## config.mk

```make
export PLATFORM = asap7
export DESIGN_NAME = arbitrated_multiplexer
export DESIGN_NICKNAME = d
export VERILOG_FILES = /design/src/rtl/multiplexer_pkg.sv /design/src/rtl/round_robin_arbiter.sv /design/src/rtl/arbitrated_multiplexer.sv
export SDC_FILE = /design/constraint.sdc
export NUM_CORES = 1
export LEC_CHECK = 0
export ABC_AREA = 1
export BUFFER_PORTS_ARGS = -buffer_cell BUFx4_ASAP7_75t_R
export CAP_MARGIN = 25
export CORE_UTILIZATION = 35
export CORNER = BC
export DETAILED_ROUTE_END_ITERATION = 12
export GPL_TIMING_DRIVEN = 0
export PLACE_DENSITY = 0.58
export SLEW_MARGIN = 25
export SYNTH_ARGS = -nofsm -noshare
export SYNTH_HDL_FRONTEND = slang
export SYNTH_SLANG_ARGS = --single-unit
```

## constraint.sdc

```tcl
# times in ps, capacitances in fF
create_clock -name clk -period 260 [get_ports clk]
set_input_delay 39 -clock clk [delete_from_list [all_inputs] [get_ports clk]]
set_output_delay 39 -clock clk [all_outputs]
set_load 5 [all_outputs]
```

## src/rtl/multiplexer_pkg.sv

```systemverilog
// Shared types for the arbitrated multiplexer: arbitration mode and packet-lock state.
package multiplexer_pkg;

  typedef enum logic {
    MUX_ROUND_ROBIN,
    MUX_FIXED
  } mux_mode_t;

  typedef enum logic {
    UNLOCKED,
    LOCKED
  } mux_lock_state_t;

endpackage

```

## src/rtl/round_robin_arbiter.sv

```systemverilog
// Combinational round-robin arbiter: first requester at or above rr_ptr, with wrap-around.
module round_robin_arbiter #(
  parameter int unsigned SELECT_WIDTH = 2
) (
  input  logic [(2**SELECT_WIDTH)-1:0] request,
  input  logic [SELECT_WIDTH-1:0]      rr_ptr,
  output logic [SELECT_WIDTH-1:0]      grant,
  output logic                         grant_valid
);

  localparam int unsigned N = 2**SELECT_WIDTH;

  logic [SELECT_WIDTH-1:0] w_idx;

  // The index sum wraps naturally at SELECT_WIDTH bits, giving the circular search order.
  always_comb begin
    grant       = '0;
    grant_valid = 1'b0;
    w_idx       = '0;
    for (int unsigned k = 0; k < N; k++) begin
      w_idx = rr_ptr + SELECT_WIDTH'(k);
      if (!grant_valid && request[w_idx]) begin
        grant       = w_idx;
        grant_valid = 1'b1;
      end
    end
  end

endmodule

```

## src/rtl/arbitrated_multiplexer.sv

```systemverilog
// Registered N-to-1 multiplexer with valid/ready handshakes, round-robin or fixed arbitration,
// and packet locking so multi-beat packets are never interleaved.
module arbitrated_multiplexer
  import multiplexer_pkg::*;
#(
  parameter int unsigned SELECT_WIDTH = 2,
  parameter int unsigned DATA_WIDTH   = 8
) (
  input  logic                          clk,
  input  logic                          reset,
  input  logic                          mode,
  input  logic [SELECT_WIDTH-1:0]       control_signals,
  input  logic [(2**SELECT_WIDTH)-1:0]  in_valid,
  input  logic [DATA_WIDTH-1:0]         in_data [2**SELECT_WIDTH],
  input  logic [(2**SELECT_WIDTH)-1:0]  in_last,
  output logic [(2**SELECT_WIDTH)-1:0]  in_ready,
  output logic                          out_valid,
  output logic [DATA_WIDTH-1:0]         out_data,
  output logic                          out_last,
  output logic [SELECT_WIDTH-1:0]       out_channel,
  input  logic                          out_ready
);

  mux_lock_state_t         r_state;
  mux_lock_state_t         w_state_next;
  mux_mode_t               r_lock_mode;
  mux_mode_t               w_mode_eff;
  logic [SELECT_WIDTH-1:0] r_lock_owner;
  logic [SELECT_WIDTH-1:0] r_rr_ptr;

  logic                    r_out_valid;
  logic [DATA_WIDTH-1:0]   r_out_data;
  logic                    r_out_last;
  logic [SELECT_WIDTH-1:0] r_out_channel;

  logic [SELECT_WIDTH-1:0] w_rr_grant;
  logic                    w_rr_grant_valid;
  logic [SELECT_WIDTH-1:0] w_grant;
  logic                    w_grant_valid;
  logic                    w_space;
  logic                    w_accept;
  logic                    w_last_beat;

  round_robin_arbiter #(
    .SELECT_WIDTH(SELECT_WIDTH)
  ) u_rr_arbiter (
    .request    (in_valid),
    .rr_ptr     (r_rr_ptr),
    .grant      (w_rr_grant),
    .grant_valid(w_rr_grant_valid)
  );

  // While locked, the owner keeps the grant and the mode captured at packet start applies.
  always_comb begin
    w_mode_eff    = (r_state == LOCKED) ? r_lock_mode : mux_mode_t'(mode);
    w_grant       = w_rr_grant;
    w_grant_valid = w_rr_grant_valid;
    if (r_state == LOCKED) begin
      w_grant       = r_lock_owner;
      w_grant_valid = in_valid[r_lock_owner];
    end else if (w_mode_eff == MUX_FIXED) begin
      w_grant       = control_signals;
      w_grant_valid = in_valid[control_signals];
    end
  end

  assign w_space     = !r_out_valid || out_ready;
  assign w_accept    = w_space && w_grant_valid && !reset;
  assign w_last_beat = in_last[w_grant];

  always_comb begin
    in_ready = '0;
    if (w_accept) begin
      in_ready[w_grant] = 1'b1;
    end
  end

  always_comb begin
    w_state_next = r_state;
    case (r_state)
      UNLOCKED: if (w_accept && !w_last_beat) w_state_next = LOCKED;
      LOCKED:   if (w_accept && w_last_beat)  w_state_next = UNLOCKED;
      default:  w_state_next = UNLOCKED;
    endcase
  end

  always_ff @(posedge clk or posedge reset) begin
    if (reset) begin
      r_state      <= UNLOCKED;
      r_lock_owner <= '0;
      r_lock_mode  <= MUX_ROUND_ROBIN;
      r_rr_ptr     <= '0;
    end else begin
      r_state <= w_state_next;
      if (r_state == UNLOCKED && w_accept && !w_last_beat) begin
        r_lock_owner <= w_grant;
        r_lock_mode  <= w_mode_eff;
      end
      if (w_accept && w_last_beat) begin
        r_rr_ptr <= w_grant + SELECT_WIDTH'(1);
      end
    end
  end

  always_ff @(posedge clk or posedge reset) begin
    if (reset) begin
      r_out_valid   <= 1'b0;
      r_out_data    <= '0;
      r_out_last    <= 1'b0;
      r_out_channel <= '0;
    end else if (w_accept) begin
      r_out_valid   <= 1'b1;
      r_out_data    <= in_data[w_grant];
      r_out_last    <= w_last_beat;
      r_out_channel <= w_grant;
    end else if (out_ready) begin
      r_out_valid <= 1'b0;
    end
  end

  assign out_valid   = r_out_valid;
  assign out_data    = r_out_data;
  assign out_last    = r_out_last;
  assign out_channel = r_out_channel;

endmodule

```

==> results of run 1 <==
[logic make-up after synthesis]
family	Yosys count	share of synthesized area (%)
xor+xnor	2	1.18
buf+inv	52	9.87
compound gates	79	29.5
flops	18	23.1
simple gates	109	36.2
other cells	1	0.148
[placed cells by master (no fill, tap or decap), drive strengths merged]
master     count
INV           43
AND2           3
NOR3           5
NAND3          3
OA21           3
OAI22          1
NOR2          32
TIEHI         18
BUF          112
XOR2           1
AOI21         27
AO21          17
NAND2         63
OAI21         31
DFFASRHQN     18
OR3            1
XNOR2          1
AND3           2
[area by class of cell]
cell class	instances	area, sq um	area share [%]
multi-input cells	190	21.3	47.0
repair buffers	99	10.5	23.2
flip-flops and latches	18	6.82	15.0
inverters	43	2.07	4.56
well taps	66	1.92	4.24
plain buffers	9	1.52	3.34
tie cells	18	0.787	1.74
clock buffers	4	0.394	0.868
[critical path: cells and delay by family, from the launching register on]
kind                   cells  cell delay (ps)
and+or+nand+nor            8               95
buffers and inverters      5               70
DFF                        1               52
AOI/OAI and AO/OA          2               25
[repair_timing]
item | in CTS | in global routing
pin swaps | 33 | 12
setup endpoints to repair | 22 | 21
resized for setup | 45 | 5
gates cloned | 2 | 0
hold buffers | 0 | 0
setup buffers | 33 | 5
[worst paths after layout]
| kind | slack, ps | from | end | cells past startpoint |
|---|---|---|---|---|
| worst min-delay path | 33 | in_data[3] | out_data[3] | 5 |
| worst max register to register | -38 | r_rr_ptr[0] | out_data[0] | 18 |
| max in group asynchronous | 203 | reset | out_data[0] | 2 |
| worst min register to register | 39 | out_data[4] | out_data[4] | 1 |
| worst max-delay path | -60 | r_rr_ptr[0] | in_ready[1] | 15 |
| min in group asynchronous | 37 | reset | out_data[7] | 2 |
[sequential cells by signal (all words and copies together), names as in the netlist]
signal and count:
out_last 1, r_lock_mode 1, r_lock_owner 2, out_channel 2, r_rr_ptr 2, r_state 1
out_data 8, out_valid 1
[routing by layer]
| metal | up-vias | wire length [um] |
|---|---|---|
| M5 | 0 | 39 |
| M1 | 1040 | - |
| M4 | 34 | 52 |
| M3 | 113 | 340 |
| M6 | 0 | 0 |
| M2 | 1313 | 254 |
| M7 | - | 0 |
[per-stage QoR]
| stage | instance area [sq um] | total power [uW] | setup slack [ps] | hold slack [ps] | setup TNS (ps) |
|---|---|---|---|---|---|
| floorplan | 31.6 | 1250 | -36.8 | 36.9 | -524 |
| global placement | 39.7 | 1440 | -76.2 | 37.9 | -1057 |
| detailed placement | 39.7 | 1440 | -75.0 | 38.2 | -1037 |
| CTS | 45.2 | 1880 | -60.9 | 33.1 | -683 |
| global route | 45.4 | 1950 | -71.9 | 33.6 | -994 |
| finish | 45.4 | 1870 | -60.3 | 33.3 | -759 |
[power by group]
group	internal (uW)	leakage [uW]	switching, uW	total [uW]
sequential	172	0.00205	33.0	205
combinational	726	0.0251	875	1600
clock	32.9	0.000283	34.2	67.2
==> results.toml, run 1 <==
[sta]
fin_crit_sh_pct = 123
period_minus_slack_ps = 320
tightest_slew_ps = 114
timing.fmax_mhz = 3120
fin_ws_ps = -60.3
clock_skew_ps = 3.26
rsz0062_at_grt = "yes"
report.final.slew_viol_count = 0
hold_viol_final = 0
slew_headroom_pct = 64.3
finalSetupViolCount = 20

[route]
drcViolationCount = 0
drt_first_pass_iters = 2
antenna_left = 0
wire_per_inst_um = 1.53
vias_per_cell = 5.59
vias = 2500
drt-initial-drc-count = 43
routed_wl_um = 686

[layout]
syn2layout_area_growth_pct = 53.6
fillCellCount = 492
drive_above_1_share_pct = 40.9
post-route-util_pct = 55.8
final_nets = 428
n_antenna_cell = 0
instances_no_fill = 447

[place]
dp_hpwl_um = 537
dp_cells = 405
portBuffers = 61
place.gp.congestion = 0.512

[power_and_ir_drop]
p_per_area_nw_per_um2 = 41300
ir_drop_v = 0.00845
leakage_uw = 0.0274

[synth]
synth_cells = 261
synth_area_sq_um = 29.5
synth.distinct_cells = 27
ys_warn_count = 1
synth_ff_type = "DFFASRHQNx1"
async_flop_share_pct = 100
yosysSeqAreaShare_pct = 23.1
synth_top_area_share_pct = 23.1
yosysMostFrequentCell = "NAND2x1"
synth_area_leader_cell = "DFFASRHQNx1"
yosys-top-cells-area = "DFFASRHQNx1, NAND2x1, OAI21x1, AOI21x1, NOR2x1"
ys_seq_elements = 18
yosys-top-cells-count = "NAND2x1, INVx1, OAI21x1"
synth_area_per_cell_sq_um = 0.113

[cts]
cts_max_level = 1
tritoncts = "done"
cts_buffer_depth = 2
insertion_delay_ps = 34
clockRootBuffer = "BUFx2"
numCtsBuffers = 3
clk_transition_reported_paths_ps = 25
clkSinkCount = 18

[global_route]
grt.m4_usage_pct = 2.21
grt_max_degree = 19
gr-total-overflow = 0
grt_util_m2_pct = 15.8
grt_busiest_layer = "M2"
use_m3_pct = 15.1
grt_pass1_wl_um = 1190
grtUsageTotal_pct = 7.33
grt_pass1_vias = 2646

[floorplanning]
floorplan.rows = 33
start_util_pct = 36.3
dieArea_sq_um = 125
io-pin-count = 62
die_w_um = 11.2
coreArea_sq_um = 81.3
die_y_um = 11.2

[worst_setup_path]
criticalPathCategory = "flip-flop to output port"
cp_cell_sequence = "BUFx3, INVx5, NAND2x2, NAND2x1, NOR2x1, NAND2x1, NOR2x1, OAI21x1, AOI21x1, NOR2x2, BUFx6f, INVx5, NAND2x2, NOR2x2, BUFx6f"
critPathRequiredTime_ps = 221
cp.arrival_ps = 281
critPathLaunchType = "flip-flop"
slowest_delay_ps = 52
cp_max_fo = 5
slowest_stage = "DFFASRHQNx1"
worst_setup_path_end_kind = "output port"

[hold_path]
hp-class = "primary input to flip-flop"

[job]
max_cap_violations = 0

[outcome]
violations = "negative setup slack"
outcome = "finished, violations left"
Note: power is estimated with default switching activity, not from simulation.
==> run 2, diff against run 1 <==
--- a/config.mk
+++ b/config.mk
@@ -8,11 +8,12 @@
 export ABC_AREA = 1
 export BUFFER_PORTS_ARGS = -buffer_cell BUFx4_ASAP7_75t_R
 export CAP_MARGIN = 25
-export CORE_UTILIZATION = 35
+export CORE_ASPECT_RATIO = 1.2
+export CORE_UTILIZATION = 25
 export CORNER = BC
 export DETAILED_ROUTE_END_ITERATION = 12
 export GPL_TIMING_DRIVEN = 0
-export PLACE_DENSITY = 0.58
+export PLACE_DENSITY = 0.45
 export SLEW_MARGIN = 25
 export SYNTH_ARGS = -nofsm -noshare
 export SYNTH_HDL_FRONTEND = slang
==> results.toml, run 2 (synthesized netlist as in run 1, its figures left out) <==
[worst_setup_path]
critPathLaunchType = "flip-flop"
slowest_delay_ps = 43
cp_max_fo = 7
cp_common_cell = "BUFx6f"
slowest_stage = "DFFASRHQNx1"
cp_num_buf_inv = 5
cp.arrival_ps = 288
critPathRequiredTime_ps = 221
critPathTopFamily = "buffers and inverters"
criticalPathCategory = "flip-flop to output port"
worst_setup_path_end_kind = "output port"
cp_cell_sequence = "BUFx6f, BUFx12f, XNOR2x1, NOR2x1, OAI21x1, NAND2x1, OAI21x1, AOI21x1, NOR2x2, BUFx6f, BUFx6f, NAND2x2, NOR2x2, BUFx6f"

[floorplanning]
start_util_pct = 25.7
dieArea_sq_um = 166
die_y_um = 13.9
io-pin-count = 62
coreArea_sq_um = 115
die_w_um = 11.9
floorplan.rows = 43

[global_route]
grt_pass1_vias = 2640
gr-total-overflow = 0
grt_max_degree = 19
grtUsageTotal_pct = 5.78
grt_pass1_wl_um = 1220

[layout]
drive_above_1_share_pct = 42.0
fillCellCount = 652
seq_area_sq_um = 6.82
mostFrequentLayoutCell = "BUFx4"
largest_reg_flops = 8
multiInputGateArea_sq_um = 21.5
final_cell_mix = "BUFx4, NAND2x1, INVx1, OAI21x1"
final_nets = 430
syn2layout_area_growth_pct = 58.9
post-route-util_pct = 40.9
n_antenna_cell = 0

[sta]
finalSetupViolCount = 20
tightest_slew_ps = 120
holdWs_ps = 28.2
report.final.slew_viol_count = 0
hold_viol_final = 0
tns_ps = -735
slew_headroom_pct = 62.5
clock_skew_ps = 1.86
fin_crit_sh_pct = 126
rsz0062_at_grt = "yes"
timing.fmax_mhz = 3050
fin_ws_ps = -67.5
period_minus_slack_ps = 327

[power_and_ir_drop]
leakage_uw = 0.0283
ir_drop_v = 0.0102
p_per_area_nw_per_um2 = 41800

[job]
max_cap_violations = 0

[outcome]
violations = "negative setup slack"
outcome = "finished, violations left"

[route]
vias = 2506
antenna_left = 0
wire_per_inst_um = 1.58
dr.max_layer_used = "M5"
wl_m4_um = 52
wl_m2_um = 270
routed_wl_um = 741
drcViolationCount = 0
m3WireLength_um = 375
drt_first_pass_iters = 2
vias_per_cell = 5.34
drt-initial-drc-count = 46

[cts]
cts_max_level = 1
cts_buffer_depth = 2
clockRootBuffer = "BUFx4"
clk_transition_reported_paths_ps = 16
tritoncts = "done"
insertion_delay_ps = 39
clkSinkCount = 18
numCtsBuffers = 3

[place]
place.gp.congestion = 0.499
dp_hpwl_um = 595
pre_cts_ws_ps = -76.7
portBuffers = 61

[hold_path]
hp-class = "primary input to flip-flop"
==> run 2: changes by cell type in the layout (fill, tap and decap cells not counted), moves of 2 or more <==
cell / previous run / this run
BUFx12f: 4 / 9
BUFx2: 5 / 2
BUFx4: 57 / 61
BUFx4f: 1 / 3
BUFx6f: 18 / 11
INVx5: 2 / 0
NAND2x1: 44 / 42
NAND2x2: 19 / 21
==> run 2: area by class of cell <==
cell class              count  area share (%)
plain buffers               9            3.98
clock buffers               4            1.03
inverters                  43            4.44
multi-input cells         190            45.8
flip-flops and latches     18            14.5
well taps                  86            5.34
tie cells                  18            1.68
repair buffers            101            23.2
==> run 2: path summary, 6_finish.rpt <==
kind	startpoint	endpoint	slack, ps	cells past startpoint
worst max register to register	r_rr_ptr[0]	out_data[2]	-34	18
worst max-delay path	r_rr_ptr[0]	in_ready[2]	-67	14
worst min register to register	out_data[3]	out_data[3]	39	1
max in group asynchronous	reset	out_data[4]	205	2
worst min-delay path	out_ready	out_valid	28	4
min in group asynchronous	reset	out_data[3]	36	2
==> run 2: report_power, final <==
part           leakage (uW)  internal [uW]  switching [uW]
sequential          0.00205            173            32.4
combinational        0.0259            780             897
clock              0.000381           44.9            35.0
==> run 2: tightest hold or removal path: stages <==
cell and delay, ps:
BUFx4 14, NOR2x1 6, INVx1 13, NAND2x1 8
==> run 2: routing by layer <==
layer	GRT usage (%)	vias to the layer above
M1	-	1043
M2	11.5	1322
M3	12.2	101
M4	2.30	40
M5	2.08	0
M6	0	0
M7	0	-
==> run 2: timing repair <==
action,in CTS,in global routing
pin swaps,16,11
gates resized for setup,42,13
gates cloned,2,0
setup buffers,31,7
endpoints found under the setup margin,22,21
hold buffers,0,0
==> run 2: stage by stage <==
| stage | std cells | total power, uW | area, sq um |
|---|---|---|---|
| final | 469 | 1960 | 46.9 |
| after floorplan | 278 | 1250 | 31.6 |
| after global placement | 425 | 1450 | 40.3 |
| after global routing | 469 | 2040 | 46.9 |
| after detailed placement | 425 | 1450 | 40.3 |
| after CTS | 462 | 1890 | 45.7 |
==> run 3, diff against run 2 <==
--- a/config.mk
+++ b/config.mk
@@ -9,8 +9,10 @@
 export BUFFER_PORTS_ARGS = -buffer_cell BUFx4_ASAP7_75t_R
 export CAP_MARGIN = 25
 export CORE_ASPECT_RATIO = 1.2
+export CORE_MARGIN = 1
 export CORE_UTILIZATION = 25
 export CORNER = BC
+export CTS_BUF_LIST = BUFx8_ASAP7_75t_R
 export DETAILED_ROUTE_END_ITERATION = 12
 export GPL_TIMING_DRIVEN = 0
 export PLACE_DENSITY = 0.45
==> results.toml, run 3 (synthesized netlist as in run 1, its figures left out) <==
[power_and_ir_drop]
ir_drop_v = 0.0106
seq_power_share_pct = 10.5
sw_frac_of_total_pct = 49.1
p_per_area_nw_per_um2 = 41800
leakage_uw = 0.0282
power_frac_clock_pct = 5.4
intPower_uw = 994
power.switching_uw = 959
power_frac_comb_pct = 84.0

[floorplanning]
start_util_pct = 25.7
floorplan.rows = 43
coreArea_sq_um = 115
io-pin-count = 62
die_y_um = 13.9
die_w_um = 11.9
dieArea_sq_um = 166

[worst_setup_path]
r2r_setup_slack_ps = -33
reg2reg_depth = 17
reg2reg_to = "r_rr_ptr[1]"
r2r-start = "r_rr_ptr[0]"
criticalPathCategory = "flip-flop to output port"
worst_setup_path_end_kind = "output port"
critPathLaunchType = "flip-flop"
cp_max_fo = 7
cp.arrival_ps = 282
critPathRequiredTime_ps = 221

[sta]
fin_ws_ps = -61.0
rsz0062_at_grt = "yes"
period_minus_slack_ps = 321
finalSetupViolCount = 20
clock_skew_ps = 1.33
hold_viol_final = 0
fin_crit_sh_pct = 123
report.final.slew_viol_count = 0
slew_headroom_pct = 62.6
timing.fmax_mhz = 3120
tightest_slew_ps = 120
tns_ps = -692

[global_route]
grtUsageTotal_pct = 5.78
grt_pass1_vias = 2631
gr-total-overflow = 0
grt_pass1_wl_um = 1210
grt_max_degree = 19

[route]
drcViolationCount = 0
routed_wl_um = 739
wire_per_inst_um = 1.59
antenna_left = 0
drt-initial-drc-count = 18
drt_first_pass_iters = 3
vias_per_cell = 5.37
vias = 2504

[layout]
post-route-util_pct = 40.7
largest_reg_flops = 8
final_cell_mix = "BUFx4, NAND2x1, INVx1, OAI21x1, AOI21x1"
fillCellCount = 648
syn2layout_area_growth_pct = 58.2
fin_area_sq_um = 46.7
drive_above_1_share_pct = 41.6
final_nets = 427
mostFrequentLayoutCell = "BUFx4"
n_antenna_cell = 0

[cts]
insertion_delay_ps = 34
clockRootBuffer = "BUFx8"
numCtsBuffers = 3
clkSinkCount = 18
clk_transition_reported_paths_ps = 11
cts_max_level = 1
tritoncts = "done"
cts_buffer_depth = 2
postCtsHoldBufs = 0

[hold_path]
hp-class = "primary input to flip-flop"
hold-path-cell-count = 4
min_to = "out_valid"
min_from = "out_ready"

[place]
dp_hpwl_um = 595
pre_cts_ws_ps = -76.7
portBuffers = 61
place.gp.congestion = 0.499
dpl_cell_area_sq_um = 40.3

[outcome]
violations = "negative setup slack"
outcome = "finished, violations left"

[job]
max_cap_violations = 0
==> run 3: per-layer routing <==
metal	wire length, um	vias up	GRT usage [%]
M1	-	1037	-
M2	272	1337	11.7
M3	371	91	12.0
M4	52	39	2.38
M5	42	0	2.08
M6	0	0	0
M7	0	-	0
==> run 3: final cells by class <==
type	instances	area, sq um	area share, %
inverter	43	2.08	4.46
tie	18	0.787	1.68
timing repair buffer	98	10.6	22.7
sequential	18	6.82	14.6
buffer	9	1.72	3.68
multi-input combinational	190	21.5	46.0
clock buffer	4	0.700	1.50
tap	86	2.51	5.36
==> run 3: worst max-delay path by stage <==
stage	from	endpoint	slack [ps]	cells after the start
after detailed placement	r_rr_ptr[0]	in_ready[1]	-77	13
after global placement	r_rr_ptr[0]	in_ready[1]	-77	13
after floorplan	r_rr_ptr[0]	in_ready[0]	-37	10
after global routing	r_rr_ptr[0]	in_ready[2]	-71	14
final	r_rr_ptr[0]	in_ready[2]	-61	14
after CTS	r_rr_ptr[0]	in_ready[2]	-61	15
==> run 3: critical path, cell delays in order, from the launching register on <==
cell         delay, ps
DFFASRHQNx1         42
BUFx6f              18
BUFx12f             15
XNOR2x1             21
NOR2x1              19
OAI21x1              9
NAND2x1             10
OAI21x1             11
AOI21x1             16
NOR2x2              10
BUFx6f              19
BUFx6f              16
NAND2x2              9
NOR2x2              10
BUFx6f              15
==> run 3: repair_timing <==
| item | 4_1_cts | 5_1_grt |
|---|---|---|
| endpoints found under the setup margin | 22 | 21 |
| gates resized for setup | 41 | 10 |
| pin swaps | 15 | 11 |
| cloned | 2 | 0 |
| setup buffers | 30 | 5 |
==> run 3: power groups by stage <==
| stage | logic (uW) | registers (uW) | clock network, uW |
|---|---|---|---|
| 3_3_place_gp | 1240 | 211 | 0 |
| 4_1_cts | 1600 | 206 | 108 |
| 3_5_place_dp | 1240 | 211 | 0 |
| 2_1_floorplan | 1040 | 206 | 0 |
| 5_1_grt | 1710 | 208 | 111 |
| 6_report | 1640 | 206 | 106 |
==> run 3: through the flow <==
stage | cells | hold WS (ps) | total power, uW
after floorplan | 278 | 36.9 | 1250
after global placement | 425 | 38.1 | 1450
after detailed placement | 425 | 38.1 | 1450
after CTS | 461 | 34.4 | 1910
after global routing | 466 | 36.2 | 2030
final | 466 | 34.5 | 1950
